[src/rtl/aes_pkg.sv]
// Shared types for the iterative AES round sequencer: datapath mode encoding,
// sequencer states and the AES block width.
package aes_pkg;
   typedef enum logic [1:0] {
      DP_INIT  = 2'b00,
      DP_FULL  = 2'b01,
      DP_FINAL = 2'b10
   } dp_mode_t;

   typedef enum logic [1:0] {
      S_IDLE,
      S_ROUND,
      S_DONE
   } seq_state_t;

   localparam int AES_BLK_W = 128;
endpackage

[src/rtl/aes_round_sequencer.sv]
// Iterative AES encryption sequencer: holds the 128-bit state and steps it through
// the initial AddRoundKey, the full rounds and the final round via an external datapath.
module aes_round_sequencer
   import aes_pkg::*;
#(
   parameter  int NUM_ROUNDS = 10,
   localparam int RW         = $clog2(NUM_ROUNDS + 1)
) (
   input  logic                 clk,
   input  logic                 n_rst,
   input  logic                 abort,
   input  logic                 in_valid,
   output logic                 in_ready,
   input  logic [AES_BLK_W-1:0] in_data,
   output logic                 key_req,
   output logic [RW-1:0]        key_rnd,
   input  logic                 key_ack,
   output logic [1:0]           dp_mode,
   output logic [AES_BLK_W-1:0] dp_in,
   input  logic [AES_BLK_W-1:0] dp_out,
   output logic                 out_valid,
   input  logic                 out_ready,
   output logic [AES_BLK_W-1:0] out_data,
   output logic                 busy
);

   localparam logic [RW-1:0] LAST    = RW'(NUM_ROUNDS);
   localparam logic [RW-1:0] LAST_M1 = RW'(NUM_ROUNDS - 1);

   seq_state_t           r_seq;
   logic [RW-1:0]        r_rnd;
   logic [AES_BLK_W-1:0] r_state;
   logic                 r_in_ready;
   logic                 r_key_req;
   dp_mode_t             r_dp_mode;
   logic                 r_out_valid;
   logic                 r_busy;

   // Outputs are registered alongside the state: each transition loads the
   // output values belonging to the state being entered.
   always_ff @(posedge clk or negedge n_rst) begin
      if (!n_rst) begin
         r_seq       <= S_IDLE;
         r_rnd       <= '0;
         r_state     <= '0;
         r_in_ready  <= 1'b1;
         r_key_req   <= 1'b0;
         r_dp_mode   <= DP_INIT;
         r_out_valid <= 1'b0;
         r_busy      <= 1'b0;
      end else if (abort) begin
         r_seq       <= S_IDLE;
         r_rnd       <= '0;
         r_state     <= '0;
         r_in_ready  <= 1'b1;
         r_key_req   <= 1'b0;
         r_dp_mode   <= DP_INIT;
         r_out_valid <= 1'b0;
         r_busy      <= 1'b0;
      end else begin
         case (r_seq)
            S_IDLE: begin
               if (in_valid) begin
                  r_seq      <= S_ROUND;
                  r_state    <= in_data;
                  r_rnd      <= '0;
                  r_in_ready <= 1'b0;
                  r_key_req  <= 1'b1;
                  r_dp_mode  <= DP_INIT;
                  r_busy     <= 1'b1;
               end
            end
            S_ROUND: begin
               if (key_ack) begin
                  r_state <= dp_out;
                  if (r_rnd == LAST) begin
                     r_seq       <= S_DONE;
                     r_key_req   <= 1'b0;
                     r_dp_mode   <= DP_INIT;
                     r_out_valid <= 1'b1;
                  end else begin
                     r_rnd     <= r_rnd + 1'b1;
                     r_dp_mode <= (r_rnd == LAST_M1) ? DP_FINAL : DP_FULL;
                  end
               end
            end
            S_DONE: begin
               if (out_ready) begin
                  r_seq       <= S_IDLE;
                  r_rnd       <= '0;
                  r_in_ready  <= 1'b1;
                  r_out_valid <= 1'b0;
                  r_busy      <= 1'b0;
               end
            end
            default: begin
               r_seq <= S_IDLE;
            end
         endcase
      end
   end

   assign in_ready  = r_in_ready;
   assign key_req   = r_key_req;
   assign key_rnd   = r_rnd;
   assign dp_mode   = r_dp_mode;
   assign dp_in     = r_state;
   assign out_data  = r_state;
   assign out_valid = r_out_valid;
   assign busy      = r_busy;

endmodule

[config.mk]
export PLATFORM = ihp-sg13g2
export DESIGN_NAME = aes_round_sequencer
export DESIGN_NICKNAME = d
export VERILOG_FILES = /design/src/rtl/aes_pkg.sv /design/src/rtl/aes_round_sequencer.sv
export SDC_FILE = /design/constraint.sdc
export NUM_CORES = 1
export LEC_CHECK = 0
export BUFFER_PORTS_ARGS = -buffer_cell sg13g2_buf_2
export CAP_MARGIN = 20
export CORE_UTILIZATION = 38
export DETAILED_ROUTE_END_ITERATION = 16
export PLACE_DENSITY = 0.68
export SKIP_CTS_REPAIR_TIMING = 1
export SLEW_MARGIN = 20
export SYNTH_ARGS = -nofsm -noshare
export SYNTH_HDL_FRONTEND = slang
export SYNTH_SLANG_ARGS = --single-unit
[constraint.sdc]
create_clock -name clk -period 1.45 [get_ports clk]
set_input_delay 0.145 -clock clk [delete_from_list [all_inputs] [get_ports clk]]
set_output_delay 0.145 -clock clk [all_outputs]
set_load 0.005 [all_outputs]
==> results.sh, run 1 <==
export IMPL_die_width_um=218
export IMPL_finalWirelength_um=43100
export IMPL_setup_repair_after_global_routing_missed_its_margin="no"
export IMPL_power_frac_seq=0.482
export IMPL_worst_ir_drop_vdd_mv=17.7
export IMPL_syn_inst=782
export IMPL_synth_xor_area_share=0
export IMPL_worst_ep_required_time_ns=1.68
export IMPL_numCtsBuffers=49
export IMPL_boundaryPins=528
export IMPL_routedLengthmetal2_um=22200
export IMPL_timing_critical_path_cells="mux2_1 > a21oi_2 > buf_8 > buf_2 > buf_2 > buf_1 > buf_1 > nand2_1 > o21ai_1"
export IMPL_synth_fp_nets=1044
export IMPL_timing_final_crit_share=0.902
export IMPL_synth_compound_gate_area_share=0.219
export IMPL_skew_pair_late_insertion_delay_ns=0.37
export IMPL_min_delay_path_class="in2reg"
export IMPL_placementRows=48
export IMPL_slew_viol_final=0
export IMPL_worst_setup_path_type="reg2reg"
export IMPL_failing_checks="max-fanout violations"
export IMPL_area_growth_synth_to_final_pct=59.1
export IMPL_detail_route_antenna_nets=0
export IMPL_placedInstanceArea_um2=17100
export IMPL_setup_violations=0
export IMPL_grt_first_pass_wirelength_um=57700
export IMPL_slowest_stage_cell_cp="sg13g2_dfrbpq_1"
export IMPL_cts_root_buf="sg13g2_buf_8"
export IMPL_syn_cell_area_um2=12800
export IMPL_htree_levels=5
export IMPL_flops_latches_synth=140
export IMPL_static_leakage_power_nw=1010
export IMPL_final_area_um2=20300
export IMPL_finish_net_count=1681
export IMPL_routed_wl_metal4_um=1360
export IMPL_number_of_global_route_vias_before_repair=7542
export IMPL_crit_path_start_kind="register"
export IMPL_power_internal_mw=9.90
export IMPL_cpPeakStageDelay_ns=0.20
export IMPL_floorplan_core_area_um2=33200
export IMPL_worst_setup_hold_path_clk_slew_ns=0.03
export IMPL_globalplace_congestion=0.637
export IMPL_worst_endpoint_arrival_ns=1.54
export IMPL_synth_yosys_seq_area_share=0.537
export IMPL_tritoncts_clock_tree="done"
export IMPL_synthSimpleGateAreaFrac=0.0994
export IMPL_crit_path_max_fanout=8
export IMPL_floorplan_die_height_um=218
export IMPL_maximum_root_to_sink_buffer_count=3
export IMPL_grt_antenna_before_repair=0
export IMPL_worst_pin_slew_ns=0.235
export IMPL_powerDensity_nw_per_um2=603
export IMPL_fin_worst_hold_slack_ns=0.00363
export IMPL_die_area_um2=47700
export IMPL_dr_total_vias=7999
export IMPL_fraction_of_final_layout_cells_sized_beyond_drive_strength_1=0.432
export IMPL_nWellTaps=0
export IMPL_clock_power_share=0.383
export IMPL_yosysWarnings=1
export IMPL_numClockSinks=140
export IMPL_initial_core_utilization=0.385
export IMPL_gr_usage_all_layers=0.106
export IMPL_viasPerCell=5.60
export IMPL_main_combinational_cell_family_by_area_after_synthesis="compound AO/OA/AOI/OAI gates"
export IMPL_drt_wirelength_per_cell_um=30.2
export IMPL_timing_clock_skew_ns=0.00424
export IMPL_finalCoreUtilization=0.612
export IMPL_run_status="complete, but fails checks"
export IMPL_gr_total_overflow=0
export IMPL_switching_power_mw=2.34
export IMPL_worstSetupEndpointType="register"
export IMPL_drv_cap=0
export IMPL_insertedDiodeCount=0
export IMPL_syn_mean_instance_area_um2=16.3
export IMPL_switching_share=0.191
export IMPL_yosys_mux_area_fraction=0.00142
export IMPL_max_clk_rate_mhz=764
export IMPL_fin_ws_ns=0.142
export IMPL_fanout_violations=1
export IMPL_drt_pre_antenna_iters=4
export IMPL_fin_setup_tns_ns=0
export IMPL_post_route_drc_count=0
export IMPL_max_slew_margin_rel=0.906
export IMPL_post_synth_num_cell_types=25
export IMPL_final_hold_violation_count=0
export IMPL_dp_slack_ns=0.0518
export IMPL_dr_first_iter_drc_count=480
export IMPL_maximum_number_of_pins_on_one_net_before_global_route_repair=17
export IMPL_metal3_wire_length_um=19500
export IMPL_post_route_min_period_ns=1.31
export IMPL_dpl_hpwl_um=33800
export IMPL_io_buffers=527
export IMPL_pwr_share_comb=0.134
[synth_stat cells (all sizes together)]
library cell  count  area, µm²
nand2b            2       18.1
or2               1       9.07
and2              5       45.4
dfrbpq          140       6860
a21o              7       88.9
nor2b             5       45.4
inv               4       21.8
a22oi           128       1390
nand2           135        980
nor3              3       27.2
nand4             4       43.5
a21oi             7       63.5
buf             192       1810
o21ai           136       1230
nand3             4       36.3
nor2              5       39.9
nor4              1       10.9
mux2              1       18.1
a221oi            1       14.5
nand3b            1       12.7
[cell families after synthesis]
group / after synthesis
buffers and inverters: 196
muxes: 1
AOI/OAI and AO/OA: 279
DFF: 140
and+or+nand+nor: 166
[worst max-delay path, delay by kind of cell (launching register included)]
family,cells,cell delay (ns)
AOI/OAI and AO/OA,2,0.16
buffers and inverters,5,0.57
DFF,1,0.20
muxes,1,0.18
and+or+nand+nor,1,0.06
[metrics by stage]
step	instances	power (mW)
floorplan	782	6.47
global placement	1265	7.37
detailed placement	1268	7.40
CTS	1329	12.1
global route	1429	12.6
finish	1429	12.2
[flip-flops by register name (all words and copies together) (netlist names)]
name,count
key_req,1
key_rnd,4
in_ready,1
r_seq,2
dp_in,128
busy,1
out_valid,1
dp_mode,2
[worst paths after layout]
kind,start,to,slack [ns],depth (start not counted)
worst max-delay path,r_seq[0],dp_in[105],0.14,9
min in group asynchronous,n_rst,dp_in[64],0.19,2
worst min-delay path,in_data[88],dp_in[88],0.004,3
max in group asynchronous,n_rst,dp_in[104],0.90,3
worst min register to register,dp_in[11],dp_in[11],0.29,2
worst max register to register,r_seq[0],dp_in[105],0.14,9
[power by group through the flow]
stage / sequential [mW] / combinational [mW] / clock, mW
after floorplan: 5.87 / 0.602 / 0
final: 5.91 / 1.65 / 4.69
after detailed placement: 5.94 / 1.46 / 0
after global placement: 5.94 / 1.44 / 0
after CTS: 5.91 / 1.46 / 4.73
after global routing: 5.94 / 1.77 / 4.92
[placed cells by master, fill, tap and decap left out, types with 2 or more instances in the layout]
master                count
sg13g2_nor2b_1            5
sg13g2_inv_1             16
sg13g2_nor3_1             3
sg13g2_o21ai_1          136
sg13g2_nand3_1            4
sg13g2_nand2_1          135
sg13g2_nand4_1            4
sg13g2_nand2b_1           2
sg13g2_buf_8             44
sg13g2_a21o_1             7
sg13g2_dlygate4sd3_1    100
sg13g2_a21oi_1            6
sg13g2_dfrbpq_1         140
sg13g2_a22oi_1          128
sg13g2_buf_1            112
sg13g2_buf_2            549
sg13g2_nor2_1             4
sg13g2_buf_4              6
sg13g2_buf_16            16
sg13g2_and2_1             5
[final cells by class]
type / instances / area, µm²
fill: 1630 / 12900
timing repair buffer: 778 / 7770
sequential: 140 / 6860
multi-input combinational: 446 / 4090
clock buffer: 49 / 1500
clock inverter: 12 / 65.3
inverter: 4 / 21.8
[routing by layer]
metal | share of wire | GRT usage
Metal2 | 0.52 | 0.256
Metal3 | 0.45 | 0.176
Metal4 | 0.031 | 0.00129
Metal5 | 0 | 0
(Power assumes the default switching activity.)
==> inputs of run 2 (changes only) <==
--- a/config.mk
+++ b/config.mk
@@ -5,11 +5,12 @@
 export SDC_FILE = /design/constraint.sdc
 export NUM_CORES = 1
 export LEC_CHECK = 0
+export ABC_AREA = 1
 export BUFFER_PORTS_ARGS = -buffer_cell sg13g2_buf_2
 export CAP_MARGIN = 20
-export CORE_UTILIZATION = 38
+export CORE_UTILIZATION = 40
 export DETAILED_ROUTE_END_ITERATION = 16
-export PLACE_DENSITY = 0.68
+export PLACE_DENSITY = 0.71
 export SKIP_CTS_REPAIR_TIMING = 1
 export SLEW_MARGIN = 20
 export SYNTH_ARGS = -nofsm -noshare
==> run 2 against run 1 <==
  * The run still ends with max-fanout violations unresolved
  * Largest power group unchanged
  * Die area shrank 1.7%
  * Combinational power grew to 3.2 times the previous value
  * Clock power is essentially flat
  * Clock skew grew 0.0044 ns
  * Sequential power grew 42%
  * Wire length shrank 6.2%
  * Final area shrank 5.1%
  * Hold slack lost 0.0011 ns
  * Final cell count shrank 4.9%
  * Utilization shrank 1.3 points
  * Largest cell class is now flip-flops and latches
==> results.sh, run 2 <==
export IMPL_nWellTaps=0
export IMPL_detail_route_antenna_nets=0
export IMPL_fin_setup_tns_ns=0
export IMPL_drt_pre_antenna_iters=4
export IMPL_numClockSinks=140
export IMPL_fanout_violations=1
export IMPL_dominantRegCellSynth="sg13g2_dfrbpq_1"
export IMPL_most_common_cell_after_layout_fill_and_taps_aside="sg13g2_buf_2"
export IMPL_max_slew_margin_rel=0.905
export IMPL_globalplace_congestion=0.649
export IMPL_post_synth_num_cell_types=22
export IMPL_worstHoldEndpoint="dp_in[95]"
export IMPL_switching_power_mw=5.04
export IMPL_maximum_root_to_sink_buffer_count=3
export IMPL_ff_latch_area_um2=6860
export IMPL_worst_ep_required_time_ns=1.68
export IMPL_placementRows=47
export IMPL_setup_reg_to_reg_worst_slack_ns=0.09
export IMPL_static_leakage_power_nw=977
export IMPL_finish_net_count=1611
export IMPL_hold_path_startpoint="in_data[95]"
export IMPL_htree_levels=5
export IMPL_syn_inst=790
export IMPL_grt_antenna_before_repair=0
export IMPL_post_route_min_period_ns=1.36
export IMPL_power_frac_seq=0.457
export IMPL_multi_input_area_um2=4310
export IMPL_numCtsBuffers=49
export IMPL_tritoncts_clock_tree="done"
export IMPL_io_buffers=527
export IMPL_powerDensity_nw_per_um2=955
export IMPL_drv_cap=0
export IMPL_gr_total_overflow=0
export IMPL_post_route_drc_count=0
export IMPL_maximum_number_of_pins_on_one_net_before_global_route_repair=17
export IMPL_setup_violations=0
export IMPL_dpl_hpwl_um=33800
export IMPL_floorplan_die_height_um=216
export IMPL_floorplan_core_area_um2=32100
export IMPL_synth_largest_area_cell="sg13g2_dfrbpq_1"
export IMPL_dp_slack_ns=-0.0318
export IMPL_syn_cell_area_um2=13200
export IMPL_yosys_area_top_type_share=0.521
export IMPL_skew_pair_late_insertion_delay_ns=0.37
export IMPL_worst_endpoint_arrival_ns=1.60
export IMPL_number_of_global_route_vias_before_repair=7756
export IMPL_dr_first_iter_drc_count=325
export IMPL_switching_share=0.274
export IMPL_timing_clock_skew_ns=0.00860
export IMPL_worst_setup_hold_path_clk_slew_ns=0.03
export IMPL_drt_wirelength_per_cell_um=29.8
export IMPL_total_power_mw=18.4
export IMPL_max_clk_rate_mhz=734
export IMPL_ys_top_cells_by_area="sg13g2_dfrbpq_1, sg13g2_a22oi_1, sg13g2_o21ai_1, sg13g2_buf_1, sg13g2_nand2_2"
export IMPL_r2r_start="r_seq[0]"
export IMPL_insertedDiodeCount=0
export IMPL_final_hold_violation_count=0
export IMPL_failing_checks="max-fanout violations"
export IMPL_worst_ir_drop_vdd_mv=14.0
export IMPL_die_width_um=216
export IMPL_top_library_cells_by_usage_in_the_layout_fill_and_taps_aside="sg13g2_buf_2, sg13g2_dfrbpq_1, sg13g2_o21ai_1"
export IMPL_worst_r2r_cell_count=9
export IMPL_synth_yosys_seq_area_share=0.521
export IMPL_worst_setup_path_type="reg2reg"
export IMPL_run_status="complete, but fails checks"
export IMPL_synth_fp_nets=1052
export IMPL_crit_path_max_fanout=8
export IMPL_fin_ws_ns=0.0871
export IMPL_initial_core_utilization=0.410
export IMPL_layout_filler_cells=1685
export IMPL_critical_path_reg2reg_endpoint="dp_in[43]"
export IMPL_cts_root_buf="sg13g2_buf_8"
export IMPL_clock_power_share=0.255
export IMPL_grt_first_pass_wirelength_um=57500
export IMPL_gr_usage_all_layers=0.108
export IMPL_flops_latches_synth=140
export IMPL_synth_cells_most_frequent="sg13g2_buf_1, sg13g2_dfrbpq_1, sg13g2_o21ai_1"
export IMPL_slew_viol_final=0
export IMPL_timing_final_crit_share=0.940
export IMPL_dr_total_vias=7405
export IMPL_fraction_of_final_layout_cells_sized_beyond_drive_strength_1=0.513
export IMPL_worst_pin_slew_ns=0.238
export IMPL_finalWirelength_um=40400
export IMPL_min_delay_path_class="in2reg"
export IMPL_min_delay_path_depth=3
export IMPL_yosysWarnings=1
export IMPL_syn_mean_instance_area_um2=16.7
export IMPL_pwr_share_comb=0.289
export IMPL_max_reg_flops=128
export IMPL_die_area_um2=46900
export IMPL_boundaryPins=528
export IMPL_worstSetupEndpointType="register"
export IMPL_crit_path_start_kind="register"
export IMPL_power_internal_mw=13.4
export IMPL_post_synth_top_count_cell="sg13g2_buf_1"
export IMPL_area_growth_synth_to_final_pct=46.3
export IMPL_viasPerCell=5.45
[run 2: cells by family (layout without fill, tap and decap cells)]
logic type | after synthesis | count (layout) | share of synthesized area
and+or+nand+nor | 190 | 190 | 0.127
DFF | 140 | 140 | 0.521
buffers and inverters | 196 | 765 | 0.153
AOI/OAI and AO/OA | 264 | 264 | 0.200
[run 2: worst max-delay path, stage by stage (launching register included)]
cell             delay (ns)
sg13g2_dfrbpq_2        0.21
sg13g2_inv_2           0.05
sg13g2_nor2_2          0.09
sg13g2_nand3_1         0.16
sg13g2_nand3_1         0.15
sg13g2_buf_8           0.12
sg13g2_buf_2           0.13
sg13g2_buf_1           0.20
sg13g2_nand2_2         0.07
sg13g2_o21ai_1         0.04
[run 2: power groups by stage]
stage          clock network (mW)  logic [mW]  registers (mW)
3_5_place_dp                    0        5.22            8.40
2_1_floorplan                   0        2.99            8.10
6_report                     4.68        5.31            8.40
4_1_cts                      4.72        5.21            8.40
3_3_place_gp                    0        5.11            8.42
5_1_grt                      4.90        5.78            8.56
[run 2: layer usage]
metal	vias to the layer above	global-route usage	wire length (µm)
Metal2	3443	0.241	19600
Metal3	94	0.194	20300
Metal5	-	0	0
Metal4	0	0	560
Metal1	3868	-	-
[run 2: worst max path at each step]
stage / to / start
floorplan: dp_in[54] / r_seq[0]
global placement: dp_in[98] / abort
detailed placement: dp_in[64] / abort
CTS: dp_in[64] / r_seq[0]
global route: dp_in[12] / r_seq[0]
finish: dp_in[43] / r_seq[0]
[run 2: layout make-up]
| cell class | instances | area share |
|---|---|---|
| Multi-Input combinational cell | 454 | 0.223 |
| Clock buffer | 49 | 0.0780 |
| Timing Repair Buffer | 694 | 0.336 |
| Sequential cell | 140 | 0.356 |
| Inverter | 10 | 0.00301 |
| Clock inverter | 12 | 0.00339 |
[run 2: stage by stage]
step,instances,instance area [µm²],hold slack [ns],utilization
after floorplan,790,13200,0.242,-
after global placement,1267,17200,0.278,0.534
after detailed placement,1269,17200,0.285,0.535
after CTS,1330,18800,-0.0208,0.583
after global routing,1359,19300,0.000191,0.600
final,1359,19300,0.00256,0.600
==> inputs of run 3 (changes only) <==
--- a/config.mk
+++ b/config.mk
@@ -11,6 +11,7 @@
 export CORE_UTILIZATION = 40
 export DETAILED_ROUTE_END_ITERATION = 16
 export PLACE_DENSITY = 0.71
+export RECOVER_POWER = 50
 export SKIP_CTS_REPAIR_TIMING = 1
 export SLEW_MARGIN = 20
 export SYNTH_ARGS = -nofsm -noshare
==> run 3 against run 2 <==
  * The flow still finishes with violations (max-fanout violations)
  * Global-route usage did not move
  * Die area did not move
  * Critical path depth did not move
  * Clock skew barely moved
  * Largest cell class unchanged
  * Highest routed layer unchanged
==> results.sh, run 3 (synthesis results as in run 2) <==
export IMPL_run_status="complete, but fails checks"
export IMPL_failing_checks="max-fanout violations"
export IMPL_io_buffers=527
export IMPL_tritoncts_clock_tree="done"
export IMPL_dp_slack_ns=-0.0318
export IMPL_power_frac_seq=0.465
export IMPL_setup_violations=0
export IMPL_max_reg_flops=128
export IMPL_most_common_cell_after_layout_fill_and_taps_aside="sg13g2_buf_2"
export IMPL_detail_route_antenna_nets=0
export IMPL_area_growth_synth_to_final_pct=43.8
export IMPL_globalplace_congestion=0.649
export IMPL_worst_setup_hold_path_clk_slew_ns=0.03
export IMPL_finalCoreUtilization=0.589
export IMPL_fanout_violations=1
export IMPL_cts_root_buf="sg13g2_buf_8"
export IMPL_dr_first_iter_drc_count=351
export IMPL_floorplan_die_height_um=216
export IMPL_finalWirelength_um=40300
export IMPL_fraction_of_final_layout_cells_sized_beyond_drive_strength_1=0.387
export IMPL_max_slew_margin_rel=0.905
export IMPL_maximum_number_of_pins_on_one_net_before_global_route_repair=17
export IMPL_worst_ir_drop_vdd_mv=13.9
export IMPL_grt_antenna_before_repair=0
export IMPL_drv_cap=0
export IMPL_number_of_global_route_vias_before_repair=7756
export IMPL_pwr_share_comb=0.274
export IMPL_slew_viol_final=0
export IMPL_timing_final_crit_share=0.941
export IMPL_nWellTaps=0
export IMPL_skew_pair_late_insertion_delay_ns=0.37
export IMPL_viasPerCell=5.48
export IMPL_die_width_um=216
export IMPL_crit_path_start_kind="register"
export IMPL_post_route_drc_count=0
export IMPL_boundaryPins=528
export IMPL_worst_pin_slew_ns=0.237
export IMPL_fin_ws_ns=0.0862
export IMPL_worstSetupEndpointType="register"
export IMPL_timing_clock_skew_ns=0.00844
export IMPL_drt_pre_antenna_iters=4
export IMPL_gr_usage_all_layers=0.108
export IMPL_fin_setup_tns_ns=0
export IMPL_post_route_min_period_ns=1.36
export IMPL_gr_total_overflow=0
export IMPL_switching_share=0.278
export IMPL_insertedDiodeCount=0
export IMPL_top_library_cells_by_usage_in_the_layout_fill_and_taps_aside="sg13g2_buf_2, sg13g2_buf_1, sg13g2_dfrbpq_1"
export IMPL_dr_total_vias=7448
export IMPL_placementRows=47
export IMPL_maximum_root_to_sink_buffer_count=3
export IMPL_initial_core_utilization=0.410
export IMPL_layout_filler_cells=1781
export IMPL_static_leakage_power_nw=969
export IMPL_die_area_um2=46900
export IMPL_worst_setup_path_type="reg2reg"
export IMPL_power_internal_mw=13.0
export IMPL_floorplan_core_area_um2=32100
export IMPL_htree_levels=5
export IMPL_powerDensity_nw_per_um2=950
export IMPL_worst_endpoint_arrival_ns=1.60
export IMPL_dpl_hpwl_um=33800
export IMPL_crit_path_max_fanout=8
export IMPL_max_clk_rate_mhz=733
export IMPL_multi_input_area_um2=4310
export IMPL_drt_wirelength_per_cell_um=29.6
export IMPL_numCtsBuffers=49
export IMPL_clock_power_share=0.260
export IMPL_switching_power_mw=5.01
export IMPL_finish_net_count=1611
export IMPL_numClockSinks=140
export IMPL_min_delay_path_class="in2reg"
export IMPL_worst_ep_required_time_ns=1.68
export IMPL_final_hold_violation_count=0
export IMPL_grt_first_pass_wirelength_um=57500
export IMPL_ff_latch_area_um2=6860
export IMPL_setup_reg_to_reg_worst_slack_ns=0.09
## run 3: cell types whose count changed in the layout (fill, tap and decap cells not counted)
cell,delta
sg13g2_buf_1,+171
sg13g2_buf_8,-1
sg13g2_buf_4,-1
sg13g2_buf_2,-169
## run 3: final timing paths
kind                       depth (start not counted)        start        end
setup / recovery                                   9     r_seq[0]  dp_in[43]
max in group asynchronous                          5        n_rst  dp_in[34]
hold reg to reg                                    2         busy       busy
setup reg to reg                                   9     r_seq[0]  dp_in[43]
min in group asynchronous                          2        n_rst  dp_in[13]
hold / removal                                     3  in_data[95]  dp_in[95]
## run 3: per-layer routing
layer,track usage,wire length [µm]
Metal5,0,0
Metal4,0,580
Metal3,0.194,20200
Metal2,0.241,19500
## run 3: through the flow
step,area (µm²),hold slack (ns),std cells,power (mW)
after floorplan,13200,0.242,790,11.1
after global placement,17200,0.278,1267,13.5
after detailed placement,17200,0.285,1269,13.6
after CTS,18800,-0.0208,1330,18.3
after global routing,18900,0.000198,1359,18.9
final,18900,0.00122,1359,18.0
## run 3: layout make-up
type	instances	share of cell area
clock inverters	12	0.00345
inverters	10	0.00306
clock buffers	49	0.0794
repair buffers	694	0.325
flip-flops and latches	140	0.362
multi-input cells	454	0.227
## run 3: critical path: stages, from the launching register on
cell             delay, ns
sg13g2_dfrbpq_2       0.21
sg13g2_inv_2          0.06
sg13g2_nor2_2         0.09
sg13g2_nand3_1        0.16
sg13g2_nand3_1        0.15
sg13g2_buf_8          0.12
sg13g2_buf_2          0.13
sg13g2_buf_1          0.20
sg13g2_nand2_2        0.07
sg13g2_o21ai_1        0.04
## run 3: power by group through the flow
stage               logic (mW)  registers (mW)  clock network [mW]
floorplan                 2.99            8.10                   0
global placement          5.11            8.42                   0
detailed placement        5.22            8.40                   0
CTS                       5.21            8.40                4.72
global route              5.43            8.54                4.90
finish                    4.94            8.38                4.69
